<file path="src/rtl/load_scoreboard_hazard_unit_pkg.sv">
`default_nettype none
// ============================================================================
// Module  : load_scoreboard_hazard_unit_pkg
// Purpose : Opcode, ALU-op and EX control-bundle definitions shared by the
//           ID-stage hazard unit and its decoder.
// Revision: 1.0 - initial release
// ============================================================================
package load_scoreboard_hazard_unit_pkg;

    localparam logic [6:0] OP_R      = 7'b0110011;
    localparam logic [6:0] OP_I      = 7'b0010011;
    localparam logic [6:0] OP_LOAD   = 7'b0000011;
    localparam logic [6:0] OP_STORE  = 7'b0100011;
    localparam logic [6:0] OP_BRANCH = 7'b1100011;

    localparam logic [1:0] ALUOP_ADD  = 2'b00;
    localparam logic [1:0] ALUOP_BR   = 2'b01;
    localparam logic [1:0] ALUOP_FUNC = 2'b10;

    typedef struct packed {
        logic       branch;
        logic       reg_write;
        logic       mem_to_reg;
        logic       mem_read;
        logic       mem_write;
        logic       alu_src;
        logic [1:0] alu_op;
    } ctrl_t;

endpackage
`default_nettype wire

</file>
<file path="src/rtl/load_scoreboard_hazard_unit_main_control_decoder.sv">
`default_nettype none
// ============================================================================
// Module  : main_control_decoder
// Purpose : Combinational opcode decode into the EX control bundle plus
//           source-register usage flags.
// Revision: 1.0 - initial release
// ============================================================================
module main_control_decoder
    import load_scoreboard_hazard_unit_pkg::*;
(
    input  logic [6:0] opcode,
    output ctrl_t      ctrl,
    output logic       uses_rs1,
    output logic       uses_rs2
);

    always_comb begin
        ctrl     = '0;
        uses_rs1 = 1'b0;
        uses_rs2 = 1'b0;
        case (opcode)
            OP_R: begin
                ctrl.alu_op    = ALUOP_FUNC;
                ctrl.reg_write = 1'b1;
                uses_rs1       = 1'b1;
                uses_rs2       = 1'b1;
            end
            OP_I: begin
                ctrl.alu_src   = 1'b1;
                ctrl.reg_write = 1'b1;
                uses_rs1       = 1'b1;
            end
            OP_LOAD: begin
                ctrl.alu_src    = 1'b1;
                ctrl.mem_to_reg = 1'b1;
                ctrl.reg_write  = 1'b1;
                ctrl.mem_read   = 1'b1;
                uses_rs1        = 1'b1;
            end
            OP_STORE: begin
                ctrl.alu_src   = 1'b1;
                ctrl.mem_write = 1'b1;
                uses_rs1       = 1'b1;
                uses_rs2       = 1'b1;
            end
            OP_BRANCH: begin
                ctrl.branch = 1'b1;
                ctrl.alu_op = ALUOP_BR;
                uses_rs1    = 1'b1;
                uses_rs2    = 1'b1;
            end
            default: begin
                ctrl     = '0;
                uses_rs1 = 1'b0;
                uses_rs2 = 1'b0;
            end
        endcase
    end

endmodule
`default_nettype wire

</file>
<file path="src/rtl/load_scoreboard_hazard_unit.sv">
`default_nettype none
// ============================================================================
// Module  : load_scoreboard_hazard_unit
// Purpose : ID-stage control with per-register load-latency scoreboard,
//           load-use stall, branch flush and saturating stall counter.
// Revision: 1.0 - initial release
// ============================================================================
module load_scoreboard_hazard_unit
    import load_scoreboard_hazard_unit_pkg::*;
#(
    parameter int NUM_REGS     = 32,
    parameter int REG_ADDR_W   = 5,
    parameter int LOAD_LATENCY = 1,
    parameter int STALL_CNT_W  = 16
) (
    input  logic                   clk,
    input  logic                   reset,
    input  logic                   id_valid,
    input  logic [6:0]             id_opcode,
    input  logic [REG_ADDR_W-1:0]  id_rs1,
    input  logic [REG_ADDR_W-1:0]  id_rs2,
    input  logic [REG_ADDR_W-1:0]  id_rd,
    input  logic                   branch_taken,
    output logic                   stall,
    output logic                   pc_write,
    output logic                   if_id_write,
    output logic                   if_id_flush,
    output logic                   branch,
    output logic                   reg_write,
    output logic                   mem_to_reg,
    output logic                   mem_read,
    output logic                   mem_write,
    output logic                   alu_src,
    output logic [1:0]             alu_op,
    output logic [NUM_REGS-1:0]    busy_vec,
    output logic [STALL_CNT_W-1:0] stall_cycles
);

    localparam int              CNT_W       = $clog2(LOAD_LATENCY + 1);
    localparam logic [CNT_W-1:0] C_LOAD_INIT = CNT_W'(LOAD_LATENCY);

    ctrl_t                  w_dec_ctrl;
    ctrl_t                  w_ex_ctrl;
    logic                   w_uses_rs1;
    logic                   w_uses_rs2;
    logic                   w_rs1_busy;
    logic                   w_rs2_busy;
    logic                   w_hz;
    logic                   w_load_issue;
    logic [CNT_W-1:0]       r_cnt [NUM_REGS];
    logic [STALL_CNT_W-1:0] r_stall_cycles;

    main_control_decoder u_decoder (
        .opcode   (id_opcode),
        .ctrl     (w_dec_ctrl),
        .uses_rs1 (w_uses_rs1),
        .uses_rs2 (w_uses_rs2)
    );

    assign w_rs1_busy = w_uses_rs1 && (id_rs1 != '0) && (r_cnt[id_rs1] != '0);
    assign w_rs2_busy = w_uses_rs2 && (id_rs2 != '0) && (r_cnt[id_rs2] != '0);
    assign w_hz       = id_valid && !branch_taken && (w_rs1_busy || w_rs2_busy);

    // Only loads that actually leave ID (not stalled, not squashed) are tracked.
    assign w_load_issue = id_valid && !w_hz && !branch_taken
                          && (id_opcode == OP_LOAD) && (id_rd != '0);

    assign stall       = !reset && w_hz;
    assign pc_write    = !reset && !w_hz;
    assign if_id_write = !reset && !w_hz;
    assign if_id_flush = !reset && branch_taken;

    assign w_ex_ctrl  = (reset || w_hz || branch_taken) ? ctrl_t'('0) : w_dec_ctrl;
    assign branch     = w_ex_ctrl.branch;
    assign reg_write  = w_ex_ctrl.reg_write;
    assign mem_to_reg = w_ex_ctrl.mem_to_reg;
    assign mem_read   = w_ex_ctrl.mem_read;
    assign mem_write  = w_ex_ctrl.mem_write;
    assign alu_src    = w_ex_ctrl.alu_src;
    assign alu_op     = w_ex_ctrl.alu_op;

    // A reissued load onto a pending register reloads rather than decrements.
    always_ff @(posedge clk or posedge reset) begin
        if (reset) begin
            for (int i = 0; i < NUM_REGS; i++) begin
                r_cnt[i] <= '0;
            end
        end else begin
            for (int i = 0; i < NUM_REGS; i++) begin
                if (i == 0) begin
                    r_cnt[i] <= '0;
                end else if (w_load_issue && (id_rd == REG_ADDR_W'(i))) begin
                    r_cnt[i] <= C_LOAD_INIT;
                end else if (r_cnt[i] != '0) begin
                    r_cnt[i] <= r_cnt[i] - CNT_W'(1);
                end
            end
        end
    end

    always_comb begin
        busy_vec = '0;
        for (int i = 1; i < NUM_REGS; i++) begin
            busy_vec[i] = (r_cnt[i] != '0);
        end
    end

    always_ff @(posedge clk or posedge reset) begin
        if (reset) begin
            r_stall_cycles <= '0;
        end else if (w_hz && (r_stall_cycles != '1)) begin
            r_stall_cycles <= r_stall_cycles + STALL_CNT_W'(1);
        end
    end

    assign stall_cycles = r_stall_cycles;

endmodule
`default_nettype wire

</file>
<file path="config.mk">
export PLATFORM = ihp-sg13g2
export DESIGN_NAME = load_scoreboard_hazard_unit
export DESIGN_NICKNAME = d
export VERILOG_FILES = /design/src/rtl/load_scoreboard_hazard_unit_pkg.sv /design/src/rtl/load_scoreboard_hazard_unit_main_control_decoder.sv /design/src/rtl/load_scoreboard_hazard_unit.sv
export SDC_FILE = /design/constraint.sdc
export NUM_CORES = 1
export LEC_CHECK = 0
export ABC_AREA = 1
export ABC_CLOCK_PERIOD_IN_PS = 3150
export BUFFER_PORTS_ARGS = -buffer_cell sg13g2_buf_2
export CAP_MARGIN = 20
export CELL_PAD_IN_SITES_DETAIL_PLACEMENT = 1
export CELL_PAD_IN_SITES_GLOBAL_PLACEMENT = 2
export CORE_MARGIN = 30
export CORE_UTILIZATION = 34
export CTS_CLUSTER_DIAMETER = 30
export DETAILED_ROUTE_END_ITERATION = 8
export GPL_ROUTABILITY_DRIVEN = 0
export PLACE_DENSITY_LB_ADDON = 0.12
export REMOVE_ABC_BUFFERS = 1
export SYNTH_ARGS = -nofsm -noshare
export SYNTH_HDL_FRONTEND = slang
export SYNTH_SLANG_ARGS = --single-unit
</file>
<file path="constraint.sdc">
create_clock -name clk -period 3.15 [get_ports clk]
set_input_delay 0.315 -clock clk [delete_from_list [all_inputs] [get_ports clk]]
set_output_delay 0.315 -clock clk [all_outputs]
set_load 0.01 [all_outputs]
</file>
==> results.toml, run 1 <==
[run_status]
status = "complete, no violations"

[cts]
post-cts-setup-buffers = 0
cts_buffer_depth = 2
root_buffer = "buf_4"
cts_tree = "done"
cts_hold_buf = 0
htreeDepth = 3
clkSinkCount = 47
insertion_delay_ns = 0.23
cts_buffers = 9
clkTransAtPathRegs_ns = 0.05
cts_resized = 0

[detailed_routing]
wl_metal3_mm = 6.33
dr.pass1.iters = 4
wl_metal4_um = 44
wl_metal2_mm = 7.16
via_count = 2649
drtIter0Drc = 97
ant_nets = 0
drc_errors = 0
highest_layer = "Metal4"
via_per_inst = 5.43
wl_mm = 13.5
avgRoutedWirePerCell_um = 27.8

[power]
p_per_area_nw_per_um2 = 190
vdd_ir_drop_max_uv = 3160
leakagePower_nw = 515

[critical_path]
end_kind = "output port"
r2r_setup_slack_ns = 1.07
cp_common_cell = "nand2_1"
regToRegStartpoint = "stall_cycles[1]$_DFFE_PP0P_"
critPathMaxFanout = 7
path_class = "primary input to output port"
start_kind = "primary input"
max_stage_delay_ns = 0.20
cp_slowest_cell = "nand3_1"
ff2ff_path_depth = 13
cp_num_buf_inv = 5
cp_top_family = "simple AND/OR/NAND/NOR gates"
cp.arrival_ns = 1.93
cp.required_ns = 2.83
crit_chain = "buf_2 > buf_1 > inv_1 > buf_1 > nor2_1 > nand2_1 > nand3_1 > nand2_1 > a21oi_1 > nand2_1 > nand3_1 > nand2_1 > nand2_1 > nand3_1 > nor3_1 > buf_2"
reg2reg_to = "stall_cycles[0]$_DFFE_PP0P_"

[layout]
diodes = 0
fin_area_sq_um = 5960
syn_to_final_growth_pct = 18.0
final_util_pct = 40.6
regArea_sq_um = 2300
finalNetCount = 515
fillers = 1123
drive_gt1_share_pct = 21.1
stdcell_count = 488
multi_input_area_sq_um = 2400

[floorplan]
taps = 0
die_area_sq_um = 33100
num_io_pins = 86
fp-row-count = 32
initial_core_util_pct = 34.4
die_w_um = 182
chipHeight_um = 182
core_sq_um = 14700

[global_route]
grt_pass1_vias = 2948
grt-ovfl-total = 0
grt_first_pass_wirelength_mm = 20.3
grt_max_degree = 9
antenna_found_initial = 0
grt_use_total_pct = 5.45

[timing]
tns_ns = 0
hold_slack_ns = 0.272
min_period_ns = 2.24
drv_fanout = 0
period_share_pct = 71.2
rsz0062_at_grt = "no"
fmax_mhz = 446
setup_violations = 0
timing_hold_violations_final = 0
maxSlewHeadroom_pct = 90.7
fin_skew_ns = 0.00561
worst_pin_slew_ns = 0.234
maxSlewViolCount = 0

[worst_hold_path]
hold_end = "busy_vec[18]$_DFF_PP0_"
min_path_cells = 3
hp-start = "id_rd[4]"
hp-class = "primary input to flip-flop"

[synthesis]
synth_warnings = 1
avgSynthCellArea_sq_um = 13.0
yosysUniqueCellTypes = 25
ys_seq_area_share_pct = 45.6
syn_inst = 389
netlist_area_sq_um = 5050
synth_flop_cell = "dfrbpq_1"
ys_ff_latch = 47

[place]
placed_cell_area_sq_um = 5820
io_buffers = 84
place_inst = 478
hpwlAfterDp_mm = 11.6

[flow_run]
maxCapViolations = 0
==> cells in the mapped netlist (2+ instances only) <==
master | n | area [sq um]
dfrbpq_1 | 47 | 2300
a21oi_1 | 14 | 127
nand2_2 | 4 | 43.5
nor2b_2 | 3 | 38.1
nor2_1 | 48 | 348
inv_1 | 40 | 218
nor2_2 | 2 | 21.8
nand2b_1 | 6 | 54.4
nand3_1 | 48 | 435
nor3_1 | 6 | 54.4
buf_1 | 10 | 72.6
xor2_1 | 6 | 87.1
nor2b_1 | 9 | 81.6
xnor2_1 | 6 | 87.1
o21ai_1 | 7 | 63.5
nand2_1 | 124 | 900
==> metrics by stage <==
| stage | worst slack, ns | power (mW) |
|---|---|---|
| 2_1_floorplan | 1.17 | 0.873 |
| 5_1_grt | 0.702 | 1.17 |
| 6_report | 0.906 | 1.14 |
| 3_3_place_gp | 0.974 | 0.916 |
| 3_5_place_dp | 0.901 | 0.916 |
| 4_1_cts | 0.891 | 1.14 |
==> worst reg2reg max path: stages (launching register included) <==
cell	delay, ns
dfrbpq_1	0.24
nand2_2	0.09
nor2b_2	0.08
nand2_2	0.07
nor2b_2	0.08
nand4_1	0.18
nor2b_2	0.12
nand3_1	0.20
nor3_2	0.23
nand3b_1	0.14
nand2_2	0.08
buf_1	0.16
buf_1	0.16
xnor2_1	0.11
==> logic make-up after synthesis <==
family | after synthesis | share of synthesized area [%]
compound gates | 22 | 4.02
flops | 47 | 45.6
other cells | 1 | 0.144
buf+inv | 53 | 6.68
xor+xnor | 12 | 3.45
simple gates | 254 | 40.1
==> flip-flops by register name (all words and copies together) (netlist names) <==
register,cells
busy_vec,31
stall_cycles,16
==> worst max path at each step <==
stage | start | to | slack, ns | cells after the start
2_1_floorplan | reset | alu_op[0] | 1.17 | 3
3_3_place_gp | id_rs2[2] | mem_to_reg | 0.97 | 16
3_5_place_dp | id_rs1[2] | mem_to_reg | 0.90 | 16
4_1_cts | id_rs1[2] | mem_to_reg | 0.89 | 16
5_1_grt | id_rs1[2] | mem_read | 0.70 | 16
6_report | id_rs1[2] | mem_read | 0.91 | 16
==> placed cells by master, fill, tap and decap left out <==
cell type,instances
inv_1,41
nor3_1,6
buf_1,18
buf_2,84
dfrbpq_1,47
tielo,1
a21oi_1,14
buf_4,9
a21o_1,1
o21ai_1,7
nor3_2,1
nand2_2,4
nand4_1,1
nand3b_1,1
or2_1,1
nor2_2,2
nand2b_1,6
nor2b_1,9
nand3_1,48
xor2_1,6
nor2_1,48
nand2_1,124
xnor2_1,6
nor2b_2,3
==> report_power, final <==
group	total (mW)	switching [mW]	internal [mW]
clock network	0.230	0.124	0.106
registers	0.818	0.00540	0.812
logic	0.0875	0.0545	0.0330
==> metal layers <==
| layer | vias to the layer above | global-route usage [%] |
|---|---|---|
| Metal4 | 0 | 0.0797 |
| Metal1 | 1445 | - |
| Metal3 | 14 | 9.27 |
| Metal2 | 1190 | 12.8 |
| Metal5 | - | 0 |
==> cell type report <==
class	count	share of cell area, %
Multi-Input combinational cell	288	40.3
Tie cell	1	0.122
Timing Repair Buffer	102	15.0
Clock buffer	9	2.19
Inverter	40	3.65
Clock inverter	1	0.0913
Sequential cell	47	38.6
Power figures use the tool's default switching activity.
==> run 2: changes to the inputs <==
Settings changed: ABC_CLOCK_PERIOD_IN_PS 3150 to 2300, CORE_UTILIZATION 34 to 32.
Clock period 3.15 ns to 2.3 ns, I/O delays scaled along.
==> results.toml, run 2 (synthesis results as in run 1) <==
[timing]
tns_ns = 0
rsz0062_at_grt = "no"
hold_slack_ns = 0.217
timing_hold_violations_final = 0
maxSlewViolCount = 0
maxSlewHeadroom_pct = 90.2
period_share_pct = 84.2
setup_violations = 0
drv_fanout = 0
fin_skew_ns = 0.00885
fmax_mhz = 516
worst_pin_slew_ns = 0.247
min_period_ns = 1.94

[layout]
syn_to_final_growth_pct = 18.1
layout_commonest_cell = "nand2_1"
drive_gt1_share_pct = 21.5
layout_common_cells = "nand2_1, buf_2, nor2_1, nand3_1, dfrbpq_1"
fillers = 1207
diodes = 0
largest_register_ffs = 31
finalNetCount = 515

[critical_path]
cp.arrival_ns = 2.03
r2r_setup_slack_ns = 0.36
critPathLaunch = "stall_cycles[1]$_DFFE_PP0P_"
ff2ff_path_depth = 12
critPathMaxFanout = 8
reg2reg_to = "stall_cycles[0]$_DFFE_PP0P_"
crit_end = "stall_cycles[0]$_DFFE_PP0P_"
cp.required_ns = 2.40
start_kind = "flip-flop"
regToRegStartpoint = "stall_cycles[1]$_DFFE_PP0P_"
path_class = "flip-flop to flip-flop"
end_kind = "flip-flop"

[floorplan]
core_sq_um = 15600
num_io_pins = 86
die_w_um = 186
fp-row-count = 33
die_area_sq_um = 34500
chipHeight_um = 186
initial_core_util_pct = 32.3
taps = 0

[power]
power_mw = 1.55
leakagePower_nw = 575
p_per_area_nw_per_um2 = 261
vdd_ir_drop_max_uv = 6220

[global_route]
antenna_found_initial = 0
grt_use_total_pct = 5.44
grt_pass1_vias = 3019
grt_max_degree = 9
grt-ovfl-total = 0
grt_first_pass_wirelength_mm = 20.8

[cts]
cts_buffer_depth = 2
clkSinkCount = 47
insertion_delay_ns = 0.23
post-cts-setup-buffers = 0
cts_hold_buf = 0
cts_tree = "done"
clkTransAtPathRegs_ns = 0.05
htreeDepth = 3
cts_buffers = 9
root_buffer = "buf_4"
cts_resized = 0

[detailed_routing]
via_per_inst = 5.45
wl_metal2_mm = 7.26
wl_mm = 13.9
avgRoutedWirePerCell_um = 28.4
dr.pass1.iters = 4
drtIter0Drc = 71
drc_errors = 0
wl_metal3_mm = 6.60
via_count = 2659
ant_nets = 0
wl_metal4_um = 10

[place]
io_buffers = 84
hpwlAfterDp_mm = 11.8

[flow_run]
maxCapViolations = 0

[worst_hold_path]
hp-class = "primary input to flip-flop"

[run_status]
status = "complete, no violations"
==> run 2: changes by cell type in the layout (fill, tap and decap cells not counted) <==
cell and delta:
buf_2 +2, buf_1 -2
==> run 2: cell type report <==
class | count | area [sq um] | area share [%]
Multi-Input combinational cell | 288 | 2400 | 40.3
Sequential cell | 47 | 2300 | 38.6
Timing Repair Buffer | 102 | 896 | 15.0
Inverter | 40 | 218 | 3.65
Clock buffer | 9 | 131 | 2.19
Tie cell | 1 | 7.26 | 0.122
Clock inverter | 1 | 5.44 | 0.0913
==> run 2: metrics by stage <==
stage | worst slack [ns] | area [sq um] | utilization, % | std cells
floorplan | 0.487 | 4930 | - | 376
global placement | 0.388 | 5830 | 37.3 | 478
detailed placement | 0.330 | 5830 | 37.3 | 478
CTS | 0.312 | 5960 | 38.2 | 488
global route | 0.101 | 5960 | 38.2 | 488
finish | 0.362 | 5960 | 38.2 | 488
==> run 2: how the worst min path moves through the flow <==
stage	cells after the start	slack (ns)	to	startpoint
2_1_floorplan	1	0.30	stall_cycles[15]$_DFFE_PP0P_	stall_cycles[15]$_DFFE_PP0P_
3_3_place_gp	1	0.29	stall_cycles[15]$_DFFE_PP0P_	stall_cycles[15]$_DFFE_PP0P_
3_5_place_dp	1	0.30	stall_cycles[15]$_DFFE_PP0P_	stall_cycles[15]$_DFFE_PP0P_
4_1_cts	3	0.20	busy_vec[19]$_DFF_PP0_	id_rd[4]
5_1_grt	3	0.21	busy_vec[19]$_DFF_PP0_	id_rd[4]
6_report	3	0.22	busy_vec[19]$_DFF_PP0_	id_rd[4]
==> run 2: per-layer routing <==
metal | vias to the layer above | global-route usage, % | share of wire [%]
Metal3 | 2 | 9.39 | 48
Metal5 | - | 0 | 0
Metal1 | 1446 | - | -
Metal4 | 0 | 0 | 0.072
Metal2 | 1211 | 12.7 | 52
==> run 2: where the power goes <==
group / total [mW] / switching (mW) / internal (mW)
clock: 0.316 / 0.170 / 0.145
combinational: 0.119 / 0.0738 / 0.0455
sequential: 1.12 / 0.00689 / 1.11
==> run 2: critical path, cell delays in order, from the launching register on <==
cell and delay (ns):
dfrbpq_1 0.23, nand2_2 0.08, nor2b_2 0.09, nand2_2 0.08, nor2b_2 0.09, nand4_1 0.18, nor2b_2 0.12, nand3_1 0.20
nor3_2 0.22, nand3b_1 0.14, nand2_2 0.13, buf_2 0.16, xnor2_1 0.10
==> run 3: changes to the inputs <==
Settings changed: ABC_AREA 1 to 0, ABC_CLOCK_PERIOD_IN_PS 2300 to 1750.
Clock period 2.3 ns to 1.75 ns, I/O delays scaled along.
==> results.toml, run 3 <==
[run_status]
status = "complete, no violations"

[synthesis]
synth_area_leader_cell = "dfrbpq_1"
ys_top_cells_by_area = "dfrbpq_1, mux4_1, nor3_1, buf_8, mux2_1"
synth_compound_area_share_pct = 3.29
netlist_area_sq_um = 4800
ys_ff_latch = 47
synth_mux_area_share_pct = 13.8
synth_warnings = 1
synth_most_common_cell = "dfrbpq_1"
yosysTopAreaCellShare_pct = 48.0
synth_common_cells = "dfrbpq_1, nor3_1, inv_1"
yosysUniqueCellTypes = 33
ys_seq_area_share_pct = 48.0
syn_inst = 244
synth_simple_gate_area_share_pct = 22.8
synth_comb_area_leader = "simple AND/OR/NAND/NOR gates"
synth_flop_cell = "dfrbpq_1"
synth_xor_area_share_pct = 4.24
avgSynthCellArea_sq_um = 19.7

[power]
leakagePower_nw = 555
p_per_area_nw_per_um2 = 349
vdd_ir_drop_max_uv = 4200

[layout]
syn_to_final_growth_pct = 21.0
multi_input_area_sq_um = 2150
final_util_pct = 39.3
drive_gt1_share_pct = 32.7
largest_register_ffs = 31
fillers = 1043
diodes = 0
regArea_sq_um = 2310
stdcell_count = 358
layout_commonest_cell = "buf_2"
layout_common_cells = "buf_2, dfrbpq_1, nor3_1, buf_1, inv_1"
finalNetCount = 385

[global_route]
grtUsagemetal4_pct = 0
metal3_usage_pct = 8.26
grt_pass1_vias = 2430
antenna_found_initial = 0
grt_max_degree = 9
grt_use_metal2_pct = 11.9
grt_use_total_pct = 4.94
grt_first_pass_wirelength_mm = 18.0
grt_busiest_layer = "Metal2"
grt-ovfl-total = 0

[critical_path]
end_kind = "output port"
cp.required_ns = 1.57
regToRegStartpoint = "busy_vec[6]$_DFF_PP0_"
cp_common_cell = "buf_2"
reg2reg_to = "busy_vec[22]$_DFF_PP0_"
crit_chain = "mux4_1 > nor2b_2 > a21oi_2 > a221oi_1 > a22oi_1 > o21ai_1 > buf_2 > nor2_1 > buf_2"
cp_top_family = "compound AO/OA/AOI/OAI gates"
critPathMaxFanout = 4
r2r_setup_slack_ns = 0.17
path_class = "flip-flop to output port"
cp_num_buf_inv = 2
ff2ff_path_depth = 10
cp_slowest_cell = "a221oi_1"
max_stage_delay_ns = 0.22
start_kind = "flip-flop"
cp.arrival_ns = 1.56

[timing]
fmax_mhz = 577
maxSlewHeadroom_pct = 90.2
drv_fanout = 0
min_period_ns = 1.73
setup_violations = 0
worst_pin_slew_ns = 0.247
maxSlewViolCount = 0
rsz0062_at_grt = "yes"
period_share_pct = 99.0
fin_skew_ns = 0.00894
timing_hold_violations_final = 0
tns_ns = 0

[floorplan]
chipHeight_um = 182
die_area_sq_um = 33300
taps = 0
fp-row-count = 32
initial_core_util_pct = 32.5
num_io_pins = 86
core_sq_um = 14700
die_w_um = 182

[detailed_routing]
wl_mm = 12.1
wl_metal3_mm = 5.58
via_per_inst = 5.97
wl_metal4_um = 25
wl_metal2_mm = 6.49
via_count = 2137
avgRoutedWirePerCell_um = 33.9
drc_errors = 0
dr.pass1.iters = 4
ant_nets = 0
drtIter0Drc = 73

[place]
io_buffers = 84
place_inst = 343
hpwlAfterDp_mm = 10.2

[worst_hold_path]
hp-start = "id_rd[1]"
min_path_cells = 2
hold_end = "busy_vec[16]$_DFF_PP0_"
hp-class = "primary input to flip-flop"

[cts]
cts_buffers = 9
cts_buffer_depth = 2
cts_tree = "done"
clkSinkCount = 47
clkTransAtPathRegs_ns = 0.05
htreeDepth = 3
insertion_delay_ns = 0.23
cts_hold_buf = 0
root_buffer = "buf_4"

[flow_run]
maxCapViolations = 0
-- run 3: worst max path at each step --
stage                           start                      to  slack [ns]  cells past startpoint
2_1_floorplan  busy_vec[31]$_DFF_PP0_  busy_vec[12]$_DFF_PP0_       -0.36                      7
3_3_place_gp                id_rs2[1]  busy_vec[22]$_DFF_PP0_       -0.04                     10
3_5_place_dp                id_rs2[1]  busy_vec[22]$_DFF_PP0_       -0.01                     10
4_1_cts         busy_vec[4]$_DFF_PP0_                  branch     -0.0008                      8
5_1_grt         busy_vec[8]$_DFF_PP0_               alu_op[1]       -0.15                      9
6_report       busy_vec[10]$_DFF_PP0_               alu_op[1]        0.02                      9
-- run 3: per-layer routing --
metal | part of all wire, % | up-vias
Metal1 | - | 1146
Metal2 | 53 | 980
Metal3 | 46 | 9
Metal4 | 0.21 | 2
Metal5 | 0.27 | -
-- run 3: cell type report --
cell class	count	area share [%]
clock buffers	9	2.25
clock inverters	1	0.0938
inverters	16	1.56
multi-input cells	162	37.0
flip-flops and latches	47	39.8
tie cells	1	0.125
repair buffers	122	19.1
-- run 3: per-stage QoR --
| stage | cell area, sq um | setup WS [ns] | power [mW] | hold slack [ns] |
|---|---|---|---|---|
| 2_1_floorplan | 4510 | -0.364 | 1.54 | 0.232 |
| 3_3_place_gp | 5570 | -0.0423 | 1.62 | 0.276 |
| 3_5_place_dp | 5570 | -0.00971 | 1.62 | 0.280 |
| 4_1_cts | 5720 | -0.000767 | 2.04 | 0.0976 |
| 5_1_grt | 5800 | -0.150 | 2.10 | 0.0873 |
| 6_report | 5800 | 0.0171 | 2.03 | 0.112 |
-- run 3: cell families after synthesis --
family / count (synthesis)
other cells: 1
simple gates: 114
mux: 21
xor+xnor: 14
buf+inv: 34
flops: 47
compound gates: 13
-- run 3: where the power goes --
group,switching (mW),internal (mW)
logic,0.0823,0.0822
registers,0.00510,1.44
clock network,0.228,0.191
-- run 3: repair_timing --
| action | in CTS | in global routing |
|---|---|---|
| pin swaps | 3 | 3 |
| gates resized for setup | 3 | 10 |
| setup buffers | 2 | 3 |
| setup endpoints to repair | 10 | 11 |
